### src/rtl/serial_cmd_driver.sv
// Host-side master for a control unit's serial command port: serializes 8-bit
// instructions, sequences the reset/shift/update/run strobes and returns captured bits.
module serial_cmd_driver #(
    parameter int unsigned RUN_CYCLES = 1,
    parameter int unsigned CNT_W      = 8
) (
    input  logic       clk,
    input  logic       reset,
    input  logic       cmd_valid,
    input  logic [7:0] cmd_data,
    output logic       cmd_ready,
    input  logic       clr_req,
    output logic       ctl_reset,
    output logic       ctl_shift,
    output logic       ctl_update,
    output logic       ctl_run,
    output logic       ser_out,
    input  logic       ser_in,
    output logic       rsp_valid,
    output logic [7:0] rsp_data,
    output logic       busy
);

    typedef enum logic [2:0] {IDLE, CLEAR, SHIFT, UPDATE, RUN} state_t;

    state_t           state, state_nx;
    logic [6:0]       cmd_q, cmd_nx;
    logic [2:0]       bit_cnt, bit_nx;
    logic [CNT_W-1:0] run_cnt, run_cnt_nx;
    logic [7:0]       cap, cap_nx;
    logic             ctl_reset_nx, ctl_shift_nx, ctl_update_nx, ctl_run_nx;
    logic             ser_nx, rsp_valid_nx;
    logic [7:0]       rsp_data_nx;

    assign cmd_ready = (state == IDLE) && !clr_req;
    assign busy      = (state != IDLE);

    always_comb begin
        state_nx      = state;
        cmd_nx        = cmd_q;
        bit_nx        = bit_cnt;
        run_cnt_nx    = run_cnt;
        cap_nx        = cap;
        ctl_reset_nx  = 1'b0;
        ctl_shift_nx  = 1'b0;
        ctl_update_nx = 1'b0;
        ctl_run_nx    = 1'b0;
        ser_nx        = 1'b0;
        rsp_valid_nx  = 1'b0;
        rsp_data_nx   = rsp_data;
        case (state)
            IDLE: begin
                if (clr_req) begin
                    state_nx     = CLEAR;
                    ctl_reset_nx = 1'b1;
                end else if (cmd_valid && cmd_ready) begin
                    state_nx     = SHIFT;
                    cmd_nx       = cmd_data[6:0];
                    bit_nx       = '0;
                    ctl_shift_nx = 1'b1;
                    ser_nx       = cmd_data[7];
                end
            end
            CLEAR: state_nx = IDLE;
            SHIFT: begin
                // The unit's data_out lags its shift by one edge, so the first
                // shift cycle carries no useful sample.
                if (bit_cnt != 3'd0) begin
                    cap_nx = {cap[6:0], ser_in};
                end
                if (bit_cnt == 3'd7) begin
                    state_nx      = UPDATE;
                    ctl_update_nx = 1'b1;
                end else begin
                    bit_nx       = bit_cnt + 3'd1;
                    cmd_nx       = {cmd_q[5:0], 1'b0};
                    ctl_shift_nx = 1'b1;
                    ser_nx       = cmd_q[6];
                end
            end
            UPDATE: begin
                cap_nx     = {cap[6:0], ser_in};
                state_nx   = RUN;
                run_cnt_nx = CNT_W'(RUN_CYCLES - 1);
                ctl_run_nx = 1'b1;
            end
            RUN: begin
                if (run_cnt == '0) begin
                    state_nx     = IDLE;
                    rsp_valid_nx = 1'b1;
                    rsp_data_nx  = cap;
                end else begin
                    run_cnt_nx = run_cnt - 1'b1;
                    ctl_run_nx = 1'b1;
                end
            end
            default: state_nx = IDLE;
        endcase
    end

    always_ff @(posedge clk or negedge reset) begin
        if (!reset) begin
            state      <= IDLE;
            cmd_q      <= '0;
            bit_cnt    <= '0;
            run_cnt    <= '0;
            cap        <= '0;
            ctl_reset  <= 1'b0;
            ctl_shift  <= 1'b0;
            ctl_update <= 1'b0;
            ctl_run    <= 1'b0;
            ser_out    <= 1'b0;
            rsp_valid  <= 1'b0;
            rsp_data   <= '0;
        end else begin
            state      <= state_nx;
            cmd_q      <= cmd_nx;
            bit_cnt    <= bit_nx;
            run_cnt    <= run_cnt_nx;
            cap        <= cap_nx;
            ctl_reset  <= ctl_reset_nx;
            ctl_shift  <= ctl_shift_nx;
            ctl_update <= ctl_update_nx;
            ctl_run    <= ctl_run_nx;
            ser_out    <= ser_nx;
            rsp_valid  <= rsp_valid_nx;
            rsp_data   <= rsp_data_nx;
        end
    end

endmodule

### config.mk
export PLATFORM = asap7
export DESIGN_NAME = serial_cmd_driver
export DESIGN_NICKNAME = d
export VERILOG_FILES = /design/src/rtl/serial_cmd_driver.sv
export SDC_FILE = /design/constraint.sdc
export NUM_CORES = 1
export LEC_CHECK = 0
export BUFFER_PORTS_ARGS = -buffer_cell BUFx4_ASAP7_75t_R
export CAP_MARGIN = 20
export CORE_MARGIN = 1
export CORE_UTILIZATION = 47
export CORNER = WC
export CTS_CLUSTER_DIAMETER = 25
export DETAILED_ROUTE_END_ITERATION = 10
export HOLD_SLACK_MARGIN = 10.0
export PLACE_DENSITY = 0.69
export SYNTH_ARGS = -nofsm -noshare
export SYNTH_HDL_FRONTEND = slang
export SYNTH_SLANG_ARGS = --single-unit
### constraint.sdc
# times in ps, capacitances in fF
create_clock -name clk -period 408 [get_ports clk]
set_clock_uncertainty 10 [all_clocks]
set_input_delay 122.4 -clock clk [delete_from_list [all_inputs] [get_ports clk]]
set_output_delay 122.4 -clock clk [all_outputs]
set_load 5 [all_outputs]
* Yosys cells after proc, flatten, opt, wreduce, memory -nomap -nowiden
Cells that the tools add are included.
** Storage, ports and cells
- Bits in registers :: 43
- Bits in latches :: 0
- Bits in writable memories :: 0
- Bits in read-only memories :: 0
- Output and inout bits :: 16
- Memories kept :: 0
** Cells by class
- Add/subtract/negate cells :: 2
- Multipliers :: 0
- Divide/modulo/power cells :: 0
- Order comparisons :: 0
- Eq/ne operators :: 12
- Shift-type cells :: 0
- Multiplexer cells :: 33
- Bitwise operators :: 0
- Reduce and logical (&&, ||, !) cells :: 15
** Operator list (count)
- one-hot mux 8 bit (2 select lines) :: 2
- two-way mux 3 bit :: 7
- two-way mux 7 bit :: 3
- two-way mux 8 bit :: 2
- one-hot mux 7 bit (2 select lines) :: 1
- two-way mux 1 bit :: 13
- inequality test 2 bit (second input constant) :: 6
- one-hot mux 3 bit (4 select lines) :: 1
- logical NOT 8 bit :: 1
- subtractor 8 x 1 -> 8 bit (second input constant) :: 1
- equality test 3 x 2 -> 1 bit (second input constant) :: 2
- equality test 3 bit (second input constant) :: 2
- one-hot mux 1 bit (2 select lines) :: 3
- one-hot mux 3 bit (2 select lines) :: 1
- AND reduction 2 bit :: 3
- nonzero test 2 bit :: 3
- nonzero test 3 bit :: 2
- AND reduction 4 bit :: 1
- adder 3 x 1 -> 3 bit (second input constant) :: 1
- logical NOT 3 bit :: 1
- inequality test 3 x 2 -> 1 bit (second input constant) :: 1
- AND reduction 3 bit :: 1
- logical AND 1 bit :: 2
- inequality test 2 x 1 -> 1 bit (second input constant) :: 1
- logical NOT 1 bit :: 1

* Longest topological paths before layout
Gate-level depths: netlist (run 1).
- Depth in word-level cells :: 6
- Depth in mapped cells :: 7
- Mapped depth without buffers :: 5

* Worst setup path before layout (run 1)
OpenSTA, ideal clock, no wires.
- Path type :: register -> register
- From :: reg state[1]
- To :: reg cap[0]
- Library setup time :: 34.3 ps
- Arrival :: 326.0 ps
- Data required time :: 363.7 ps
- Slack :: 37.7 ps
- Stages on the path, launching flop included :: 6
- Clock period less this slack :: 370.3 ps
- Cells stage by stage :: DFFASRHQNx1 -> BUFx2 -> OR3x1 -> BUFx2 -> NAND2x1 -> OA21x2
** Between the ends
- Word-level cells in the longest chain between the ends :: 3
** Ends and longest elaborated chain
- from (decl) :: RTL line 26 : state_t state, state_nx;
- from (signal assigned) :: RTL line 116 : state <= state_nx;
- equality test 3 x 2 -> 1 bit :: RTL line 51 : case (state)
- inequality test 2 bit (no line) / nonzero test 2 bit (equally long branches)
- AND reduction 2 bit (no line)
- to (signal assigned) :: RTL line 120 : cap <= cap_nx;
- to (decl) :: RTL line 30 : logic [7:0] cap, cap_nx;
Parallel ways exist; a longest one is shown, timed or not.
A chain may end at the register's enable or synchronous reset.

* Worst setup path in the final report (run 1)
- From :: reg state[2]
- To :: out cmd_ready
** Between the ends
- Word-level cells in the longest chain between the ends :: 2
** Ends and longest elaborated chain
- logical NOT 3 bit :: RTL line 35 : assign cmd_ready = (state == IDLE) && !clr_req;
- logical AND 1 bit :: RTL line 35
- to (decl) :: RTL line 11 : output logic cmd_ready,
No other way between the ends.

==> results.md, run 1 <==
* Critical path's slowest cell: DFFASRHQNx1_ASAP7_75t_R
* Average routed wire per standard cell at 1.436 um
* Floorplan die height at 10.20 um
* Sink Count at 43
* Layout Nets at 314
* Count of buffers from port buffering at 28
* Relative contribution of the clock network to total power at 0.102
* Sequential power share at 0.363
* Post-synthesis sequential area ratio at 0.5164
* Vias after detailed routing at 2140
* Final standard cell area without fillers at 39.28 um2
* Critical path cell sequence: AND3x2, AND2x4, BUFx6f
* Total congestion overflow after global routing at 0
* Number of buffers inserted during clock tree synthesis at 5
* Row count at 30
* Synthesis-to-finish area growth at 24.43%
* Critical path origin: state[2]
* Leakage power at 0.4007 uW
* Top-level I/O count at 29
* Class of the tightest hold or removal check: primary input to async pin
* Power density over the cells at 11050 mW/mm2
* Min Hold Slack at 47.69 ps
* TritonCTS clock tree: built
* Power share of the combinational group at 0.535
* Seq cells post-synth at 43
* Endpoint type of the worst setup path: output pin
* Number of levels in the clock H-tree at 2
* Core Box Area at 66.05 um2
* Number of max-cap violations at 0
* Share of post-route cells with drive strength above 1 at 0.3344
* Worst vdd ir at 2.911 mV
* Final core utilization at 0.5947
* Maximum fanout count along the critical path at 3
* Final setup vio count at 2
* Pwr Total at 434.0 uW
* Pint at 258.9 uW
* Maximum number of pins on one net before global-route repair at 44
* First-pass DRT Iterations at 2
* Floorplan die area at 103.9 um2
* Time the worst path needs with I/O delays and setup at 433.8 ps
* Count of antenna-violating nets left after detailed routing at 0
* DRC violation count after routing at 0
* Final WL at 520 um
* Switching power summed over all nets at 174.7 uW
* Setup TNS Final at -43.72 ps
* Root buf cell: BUFx2_ASAP7_75t_R
* Setup repair after global routing missed its margin: true
* Clock latency on the worst-skew pair at 82 ps
* Worst reg2reg startpoint: run_cnt[1]
* Minimum setup slack in the final design at -25.82 ps
* Vias per cell at 5.912
* Arrival time reported for the critical path endpoint at 301 ps
* Wire length of the first global-routing pass at 863 um
* Final count of pins violating max slew at 0
* Post-synthesis instance total at 214
* Final weighted congestion of routability-driven global placement at 0.5150
* Mapped cell area at 31.57 um2
* Clock tree buffer depth at 2
* Initial Utilization at 0.4779
* Horiz. Die Dim at 10.20 um
* Number of hold violations in the final report at 0
* F_max at 2305 MHz
* Avg Synthesized Cell Area at 0.1475 um2
* Critical path buffer and inverter count at 1
* Startpoint Class: register
* Area post-placement at 38.20 um2
* Violations in the final reports: setup timing
* Number of warnings printed during yosys synthesis at 1
* Total track usage at 0.06559
* Critical path required time at 276 ps
* Diode insertion count for antenna repair at 0
* Crit path max-delay family: flip-flops
* Period Utilization, post-route at 1.063
* Run status: finished, violations left
* Largest stage delay on the critical path at 104 ps
* Worst Setup Path Type: register to output pin
* Sum of net half-perimeters after detailed placement at 388.4 um
* Number of library cell types mapped by synthesis at 30
* Actual transition at the worst max-transition pin at 153.2 ps
* Via count of the first global-routing pass at 2033
* Clock-pin slew reported for the worst setup and hold paths after clock tree synthesis at 60 ps
* Switching portion of total power at 0.4025
* 1st-iter DRT viols at 48
* Worst-case headroom to the max-slew limit at 0.5213
-- synthesized netlist by cell type --
master,instances,area (um2)
AND2x2_ASAP7_75t_R,15,1.312
AND2x4_ASAP7_75t_R,1,0.1458
AOI211x1_ASAP7_75t_R,4,0.6998
NAND2x2_ASAP7_75t_R,1,0.1458
AND3x1_ASAP7_75t_R,10,0.8748
NOR2x1_ASAP7_75t_R,1,0.08748
AO21x1_ASAP7_75t_R,7,0.6124
INVx2_ASAP7_75t_R,1,0.05832
AOI21x1_ASAP7_75t_R,7,0.8165
OAI21x1_ASAP7_75t_R,5,0.5832
TIEHIx1_ASAP7_75t_R,1,0.04374
BUFx6f_ASAP7_75t_R,3,0.4374
OR3x1_ASAP7_75t_R,14,1.225
AND5x2_ASAP7_75t_R,1,0.2916
OA21x2_ASAP7_75t_R,20,2.041
NOR2x2_ASAP7_75t_R,1,0.1458
AND5x1_ASAP7_75t_R,2,0.2333
OR2x2_ASAP7_75t_R,2,0.1750
NAND2x1_ASAP7_75t_R,12,1.050
AO32x1_ASAP7_75t_R,2,0.2333
AO221x1_ASAP7_75t_R,3,0.4374
INVx1_ASAP7_75t_R,40,1.750
AND3x2_ASAP7_75t_R,1,0.1021
OR4x1_ASAP7_75t_R,4,0.4082
BUFx2_ASAP7_75t_R,3,0.2187
BUFx3_ASAP7_75t_R,2,0.1750
AND4x1_ASAP7_75t_R,4,0.4082
OA211x2_ASAP7_75t_R,2,0.2333
DFFASRHQNx1_ASAP7_75t_R,43,16.30
NOR3x1_ASAP7_75t_R,2,0.3208
-- flip-flops by register name, summed over array words and instances (netlist names), 3 cells and up --
name and cells:
rsp_data 8, cap 8, run_cnt 8, cmd_q 7, state 3, bit_cnt 3
-- metrics by stage --
step	setup slack, ps	cells
5_1_grt	-43.24	362
2_1_floorplan	37.70	256
3_5_place_dp	18.32	350
4_1_cts	-35.31	361
3_3_place_gp	19.50	350
6_report	-25.82	362
-- path summary, 6_finish.rpt --
| kind | cells after the start | endpoint | slack [ps] |
|---|---|---|---|
| min reg2reg | 1 | cap[7] | 76 |
| max in group asynchronous | 1 | cap[7] | 289 |
| max | 3 | cmd_ready | -26 |
| max reg2reg | 4 | rsp_data[7] | 14 |
| min in group clk | 2 | cmd_q[0] | 66 |
| min | 1 | cmd_q[4] | 48 |
-- cell usage in the layout (no fill, tap or decap), types with 9 or more instances in the layout --
| master | instances |
|---|---|
| AND3x1_ASAP7_75t_R | 9 |
| INVx1_ASAP7_75t_R | 40 |
| BUFx4_ASAP7_75t_R | 26 |
| NAND2x1_ASAP7_75t_R | 12 |
| TIEHIx1_ASAP7_75t_R | 43 |
| BUFx2_ASAP7_75t_R | 23 |
| AND2x2_ASAP7_75t_R | 14 |
| OA21x2_ASAP7_75t_R | 20 |
| DFFASRHQNx1_ASAP7_75t_R | 43 |
| OR3x1_ASAP7_75t_R | 14 |
-- final cells by class --
class	instances	area, um2
tie cells	43	1.881
repair buffers	46	4.243
inverters	41	1.808
clock buffers	6	0.4374
fillers	374	26.77
clock inverters	2	0.1458
well taps	60	1.750
flip-flops and latches	43	16.30
multi-input cells	121	12.71
-- cells by family (layout without fill, tap and decap cells) --
| kind of cell | after synthesis | after routing | synth area share |
|---|---|---|---|
| buffers and inverters | 49 | 95 | 0.08360 |
| flip-flops | 43 | 43 | 0.5164 |
| AND/OR/NAND/NOR | 71 | 71 | 0.2194 |
| other | 1 | 43 | 0.001386 |
| AO/OA/AOI/OAI | 50 | 50 | 0.1792 |
-- what timing repair did --
item	CTS	global route
hold buffers	0	0
pin swaps	1	2
setup buffers	3	1
cloned	0	0
endpoints found under the setup margin	2	12
gates resized for setup	5	2
-- power by group through the flow --
stage | sequential (uW) | combinational [uW] | clock, uW
detailed placement | 162 | 222 | 0
finish | 157 | 232 | 44.4
floorplan | 163 | 174 | 0
global placement | 161 | 220 | 0
CTS | 158 | 231 | 45.6
global route | 160 | 244 | 47.8
-- metal layers --
layer  global-route usage  wire length [um]  up-vias
M1                      -                 -      840
M2                 0.1392               196     1198
M3                 0.1334               264       77
M4                0.02379                37       25
M5                0.02477                21        0
M6                      0                 0        0
M7                      0                 0        -
Note: power is estimated with default switching activity, not from simulation.
==> inputs of run 2 (changes only) <==
Settings changed: RECOVER_POWER set to 50.
==> run 2 against run 1 <==
Against the previous run:
- the flow still finishes with violations (setup timing)
- sequential cell count did not move
- final cell count did not move
- clock power barely moved
- register-to-register slack barely moved
- setup slack did not move
- die area did not move
- utilization barely moved
- fmax did not move
- design area barely moved
- critical endpoint unchanged
- largest cell class unchanged
==> results.md, run 2 (synthesis gave the netlist of run 1 again) <==
* Actual transition at the worst max-transition pin at 283.7 ps (+130.6 ps)
* Total track usage at 0.06559 (unchanged)
* Root buf cell: BUFx2_ASAP7_75t_R
* Final core utilization at 0.5943 (about the same)
* Share of post-route cells with drive strength above 1 at 0.3344 (unchanged)
* Worst Setup Path Type: register to output pin
* Minimum setup slack in the final design at -25.82 ps (unchanged)
* Floorplan die height at 10.20 um (unchanged)
* Number of hold violations in the final report at 0 (unchanged)
* Violations in the final reports: setup timing
* Pwr Total at 434.0 uW (about the same)
* Wire length of the first global-routing pass at 863 um (unchanged)
* Sink Count at 43 (unchanged)
* Number of buffers inserted during clock tree synthesis at 5 (unchanged)
* Class of the tightest hold or removal check: primary input to register
* Number of levels in the clock H-tree at 2 (unchanged)
* HP Start: cmd_data[0]
* Clock-pin slew reported for the worst setup and hold paths after clock tree synthesis at 60 ps (about the same)
* Leakage power at 0.4000 uW (-0.18%)
* Critical path required time at 276 ps (about the same)
* Initial Utilization at 0.4779 (unchanged)
* Worst-case headroom to the max-slew limit at 0.1133 (-0.4080)
* Layer carrying the most global-route usage: M2
* Final WL at 520 um (unchanged)
* Largest registers: cap x8, rsp_data x8, run_cnt x8
* Critical path origin: state[2]
* Endpoint type of the worst setup path: output pin
* Average routed wire per standard cell at 1.436 um (unchanged)
* Final count of pins violating max slew at 0 (unchanged)
* 1st-iter DRT viols at 48 (unchanged)
* Fill cell instance count of the final layout at 374 (unchanged)
* Maximum fanout count along the critical path at 3 (unchanged)
* Horiz. Die Dim at 10.20 um (unchanged)
* Power density over the cells at 11060 mW/mm2 (about the same)
* Vias after detailed routing at 2140 (unchanged)
* Count of antenna-violating nets left after detailed routing at 0 (unchanged)
* Hold-fix buffers, CTS at 0 (unchanged)
* Number of max-cap violations at 0 (unchanged)
* Top-level I/O count at 29 (unchanged)
* Core Box Area at 66.05 um2 (unchanged)
* M2 Track Usage GR at 0.1392 (unchanged)
* Total congestion overflow after global routing at 0 (unchanged)
* Clock latency on the worst-skew pair at 82 ps (about the same)
* Count of buffers from port buffering at 28 (unchanged)
* F_max at 2305 MHz (unchanged)
* TritonCTS clock tree: built
* Sum of net half-perimeters after detailed placement at 388.4 um (unchanged)
* Via count of the first global-routing pass at 2033 (unchanged)
* Vias per cell at 5.912 (unchanged)
* Worst vdd ir at 2.911 mV (about the same)
* Final setup vio count at 2 (unchanged)
* Time the worst path needs with I/O delays and setup at 433.8 ps (unchanged)
* Clock tree buffer depth at 2 (unchanged)
* First-pass DRT Iterations at 2 (unchanged)
* Setup repair after global routing missed its margin: true
* Row count at 30 (unchanged)
* Worst reg2reg startpoint: run_cnt[1]
* Floorplan die area at 103.9 um2 (unchanged)
* Layout Nets at 314 (unchanged)
* Diode insertion count for antenna repair at 0 (unchanged)
* Commonest cells after routing, fill and taps aside: DFFASRHQNx1_ASAP7_75t_R (43), TIEHIx1_ASAP7_75t_R (43), INVx1_ASAP7_75t_R (40), BUFx4_ASAP7_75t_R (25), BUFx2_ASAP7_75t_R (24)
* Startpoint Class: register
* Final weighted congestion of routability-driven global placement at 0.5150 (unchanged)
* Arrival time reported for the critical path endpoint at 301 ps (about the same)
* DRC violation count after routing at 0 (unchanged)
* M3 global-route usage at 0.1334 (unchanged)
* Synthesis-to-finish area growth at 24.34% (about the same)
* Period Utilization, post-route at 1.063 (unchanged)
* Maximum number of pins on one net before global-route repair at 44 (unchanged)
* Run status: finished, violations left
* M4 global-route usage at 0.02379 (unchanged)
[run 2: routing by layer]
metal  wire length (um)  part of all wire
M4                   37             0.071
M5                   21             0.040
M3                  264              0.51
M6                    0                 0
M7                    0                 0
M2                  196              0.38
[run 2: power by group]
part,switching [uW],internal [uW]
combinational,125,106
clock,31.0,13.4
sequential,18.3,139
[run 2: worst max-delay path, cell delays in order, from the launching register on]
cell,delay [ps]
DFFASRHQNx1_ASAP7_75t_R,104
AND3x2_ASAP7_75t_R,55
AND2x4_ASAP7_75t_R,33
BUFx6f_ASAP7_75t_R,27
[run 2: worst paths after layout]
| kind | endpoint | slack (ps) | cells past startpoint |
|---|---|---|---|
| hold / removal | cmd_q[0] | 66 | 2 |
| setup reg to reg | rsp_data[7] | 14 | 4 |
| max in group asynchronous | cap[7] | 241 | 1 |
| hold reg to reg | cap[7] | 76 | 1 |
| min in group asynchronous | cmd_q[4] | 79 | 1 |
| setup / recovery | cmd_ready | -26 | 3 |
[run 2: through the flow]
stage / setup WS [ps] / TNS (ps) / cell area, um2 / instances / hold WS [ps]
finish: -25.82 / -43.72 / 39.25 / 362 / 65.58
floorplan: 37.70 / 0 / 33.40 / 256 / 74.18
detailed placement: 18.32 / 0 / 38.20 / 350 / 77.68
global placement: 19.50 / 0 / 38.20 / 350 / 76.96
CTS: -35.31 / -63.06 / 39.13 / 361 / 47.77
global route: -43.24 / -79.27 / 39.25 / 362 / 55.20
[run 2: timing repair]
action,CTS,global route
setup buffers,3,1
endpoints found under the setup margin,2,12
resized for setup,5,2
pin swaps,1,2
cloned,0,0
[run 2: cell type report]
type,instances,area (um2),share of cell area
Multi-Input combinational cell,121,12.71,0.3239
Timing Repair Buffer,46,4.214,0.1074
Tap cell,60,1.750,0.04458
Tie cell,43,1.881,0.04792
Inverter,41,1.808,0.04606
Sequential cell,43,16.30,0.4153
Clock inverter,2,0.1458,0.003715
Clock buffer,6,0.4374,0.01114
==> inputs of run 3 (changes only) <==
Settings changed: ABC_AREA set to 1.
==> run 3 against run 2 <==
Against the previous run:
- the run still ends with setup timing unresolved
- die area grew 6.5%
- combinational power grew 78%
- sequential cell count is the same
- critical endpoint is now busy
- setup slack gained 1.4 ps
- global-route usage shrank 0.056 points
==> results.md, run 3 <==
* Run status: finished, violations left
* Violations in the final reports: setup timing
* Wire length of the first global-routing pass at 950 um (+10%)
* Floorplan die area at 110.7 um2 (+6.5%)
* Avg Synthesized Cell Area at 0.1504 um2 (+2.0%)
* Maximum fanout count along the critical path at 3 (unchanged)
* Vias after detailed routing at 2237 (+4.5%)
* Top cells by area, synth: DFFASRHQNx1_ASAP7_75t_R (48%), OAI21x1_ASAP7_75t_R (15%), NAND2x1_ASAP7_75t_R (7.4%)
* Largest registers: cap x8, rsp_data x8, run_cnt x8
* Total congestion overflow after global routing at 0 (unchanged)
* Worst vdd ir at 3.337 mV (+15%)
* Seq cells post-synth at 43 (unchanged)
* Clock tree buffer depth at 2 (unchanged)
* Startpoint Class: register
* Final count of pins violating max slew at 0 (unchanged)
* Number of levels in the clock H-tree at 2 (unchanged)
* Floorplan die height at 10.52 um (+3.2%)
* F_max at 2313 MHz (+0.33%)
* First-pass DRT Iterations at 2 (unchanged)
* 1st-iter DRT viols at 54 (+13%)
* Share of post-route cells with drive strength above 1 at 0.3077 (-0.02674)
* Clock-pin slew reported for the worst setup and hold paths after clock tree synthesis at 61 ps (+2 ps)
* Via count of the first global-routing pass at 2178 (+7.1%)
* Post-synth top flop: DFFASRHQNx1_ASAP7_75t_R
* Post-synthesis instance total at 227 (+6.1%)
* Final setup vio count at 2 (unchanged)
* Horiz. Die Dim at 10.52 um (+3.2%)
* Number of library cell types mapped by synthesis at 25 (-17%)
* Placed Cells incl. Taps at 373 (+6.6%)
* Sink Count at 43 (unchanged)
* Layer carrying the most global-route usage: M2
* Maximum number of pins on one net before global-route repair at 44 (unchanged)
* Count of buffers from port buffering at 28 (unchanged)
* Leakage power at 0.4519 uW (+13%)
* Power density over the cells at 14800 mW/mm2 (+34%)
* Number of hold violations in the final report at 0 (unchanged)
* Vias per cell at 5.593 (-5.4%)
* Final standard cell area without fillers at 43.90 um2 (+12%)
* Commonest cells after routing, fill and taps aside: OAI21x1_ASAP7_75t_R (43), DFFASRHQNx1_ASAP7_75t_R (43), TIEHIx1_ASAP7_75t_R (43), BUFx2_ASAP7_75t_R (36), INVx1_ASAP7_75t_R (34)
* Actual transition at the worst max-transition pin at 293.3 ps (+9.513 ps)
* Root buf cell: BUFx2_ASAP7_75t_R
* M4 global-route usage at 0.02057 (-0.003217)
* Post-synthesis sequential area ratio at 0.4774 (-0.03903)
* Synthesis-to-finish area growth at 28.57%
* Worst-case headroom to the max-slew limit at 0.08357 (-0.02973)
* Count of antenna-violating nets left after detailed routing at 0 (unchanged)
* Period Utilization, post-route at 1.060 (-0.003485)
* Leading post-synthesis cells by instance count: DFFASRHQNx1_ASAP7_75t_R (43), OAI21x1_ASAP7_75t_R (43), INVx1_ASAP7_75t_R (35)
* Number of warnings printed during yosys synthesis at 1 (unchanged)
* Sum of net half-perimeters after detailed placement at 382.6 um (-1.5%)
* Core Box Area at 70.96 um2 (+7.4%)
* Mapped cell area at 34.15 um2 (+8.2%)
* Fraction of registers with async set or reset after synthesis at 1.000 (unchanged)
* HP Start: cmd_data[0]
* Layout Nets at 350 (+11%)
* Critical path required time at 276 ps (about the same)
* Average routed wire per standard cell at 1.350 um (-6.0%)
* Final WL at 540 um (+3.8%)
* Total track usage at 0.06503 (-0.0005609)
* Final weighted congestion of routability-driven global placement at 0.5064 (-1.7%)
* Filler-free cell count of the finished design at 400 (+10%)
* Top-level I/O count at 29 (unchanged)
* Arrival time reported for the critical path endpoint at 300 ps (about the same)
* Clock latency on the worst-skew pair at 81 ps (about the same)
* Initial Utilization at 0.4812 (+0.003262)
* Setup repair after global routing missed its margin: true
* DRC violation count after routing at 0 (unchanged)
* Endpoint type of the worst setup path: output pin
* Minimum setup slack in the final design at -24.39 ps (+1.422 ps)
* Number of buffers inserted during clock tree synthesis at 5 (unchanged)
* Diode insertion count for antenna repair at 0 (unchanged)
* Fraction of synthesized cell area taken by the top area cell type at 0.4774 (-0.03903)
* Worst reg2reg startpoint: state[0]
* M3 global-route usage at 0.1321 (-0.001324)
* Number of max-cap violations at 0 (unchanged)
* Class of the tightest hold or removal check: primary input to register
* M2 Track Usage GR at 0.1438 (+0.004610)
* Critical path origin: state[1]
* Post-synthesis cell type with the largest combined area: DFFASRHQNx1_ASAP7_75t_R
* Time the worst path needs with I/O delays and setup at 432.4 ps (-1.422 ps)
* Row count at 31 (+3.3%)
* Area post-placement at 41.16 um2 (+7.7%)
* TritonCTS clock tree: built
* Worst Setup Path Type: register to output pin
## run 3: cell count changes in the layout (fill, tap and decap cells not counted), sizes merged, moves of 4 or more
cell    change
OAI21      +38
NOR2       +11
BUF        +26
AOI211      -4
OR3        -13
OA21       -19
AND2       -11
AND3        -8
INV         -4
NAND3       +9
AO21        +6
NAND2      +24
## run 3: through the flow
stage	setup slack, ps	hold slack [ps]	setup TNS, ps	util	total power (uW)
after floorplan	0.6428	69.05	0	-	506.9
final	-24.39	57.55	-36.56	0.6187	649.9
after global routing	-37.61	51.84	-71.17	0.6187	678.3
after global placement	-36.59	72.83	-271.4	0.5800	567.8
after detailed placement	-34.64	73.51	-265.2	0.5800	571.6
after CTS	-25.38	51.53	-41.48	0.6106	640.5
## run 3: logic make-up after synthesis
kind of cell,Yosys count,share of synthesized area
simple gates,71,0.2229
compound gates,64,0.2088
buf+inv,48,0.08967
flops,43,0.4774
other cells,1,0.001281
## run 3: final timing paths
kind	slack, ps	cells past startpoint	to
worst min-delay path	58	3	cmd_q[0]
worst max-delay path	-24	3	busy
min in group asynchronous	82	1	cmd_q[6]
worst min register to register	70	1	rsp_data[7]
max in group asynchronous	237	1	cap[3]
worst max register to register	10	8	rsp_data[2]
## run 3: worst max-delay path, cell delays in order, from the launching register on
cell and delay (ps):
DFFASRHQNx1_ASAP7_75t_R 107, INVx1_ASAP7_75t_R 21, OR3x1_ASAP7_75t_R 57, BUFx6f_ASAP7_75t_R 36
## run 3: cell type report
class                           count  area, um2
Sequential cell                    43      16.30
Inverter                           39      1.808
Clock buffer                        8     0.7144
Tap cell                           62      1.808
Tie cell                           43      1.881
Timing Repair Buffer               70      6.503
Multi-Input combinational cell    135      14.89
Fill cell                         407      27.06
## run 3: routing by layer
metal  share of wire  vias up  routed length [um]
M4             0.070       19                  38
M2              0.39     1236                 210
M6                 0        0                   0
M5             0.031        0                  17
M1                 -      893                   -
M7                 0        -                   0
M3              0.51       89                 273
## run 3: power by group
group / internal, uW / total [uW] / leakage [uW] / switching [uW]
combinational: 169 / 412 / 0.348 / 243
clock: 21.6 / 52.2 / 0.0108 / 30.6
sequential: 154 / 185 / 0.0927 / 31.9
## run 3: timing repair
action                                  in CTS  in global routing
setup buffers                               13                  6
pin swaps                                    3                  2
endpoints found under the setup margin      10                 21
cloned                                       0                  0
hold buffers                                 0                  0
gates resized for setup                     11                  3
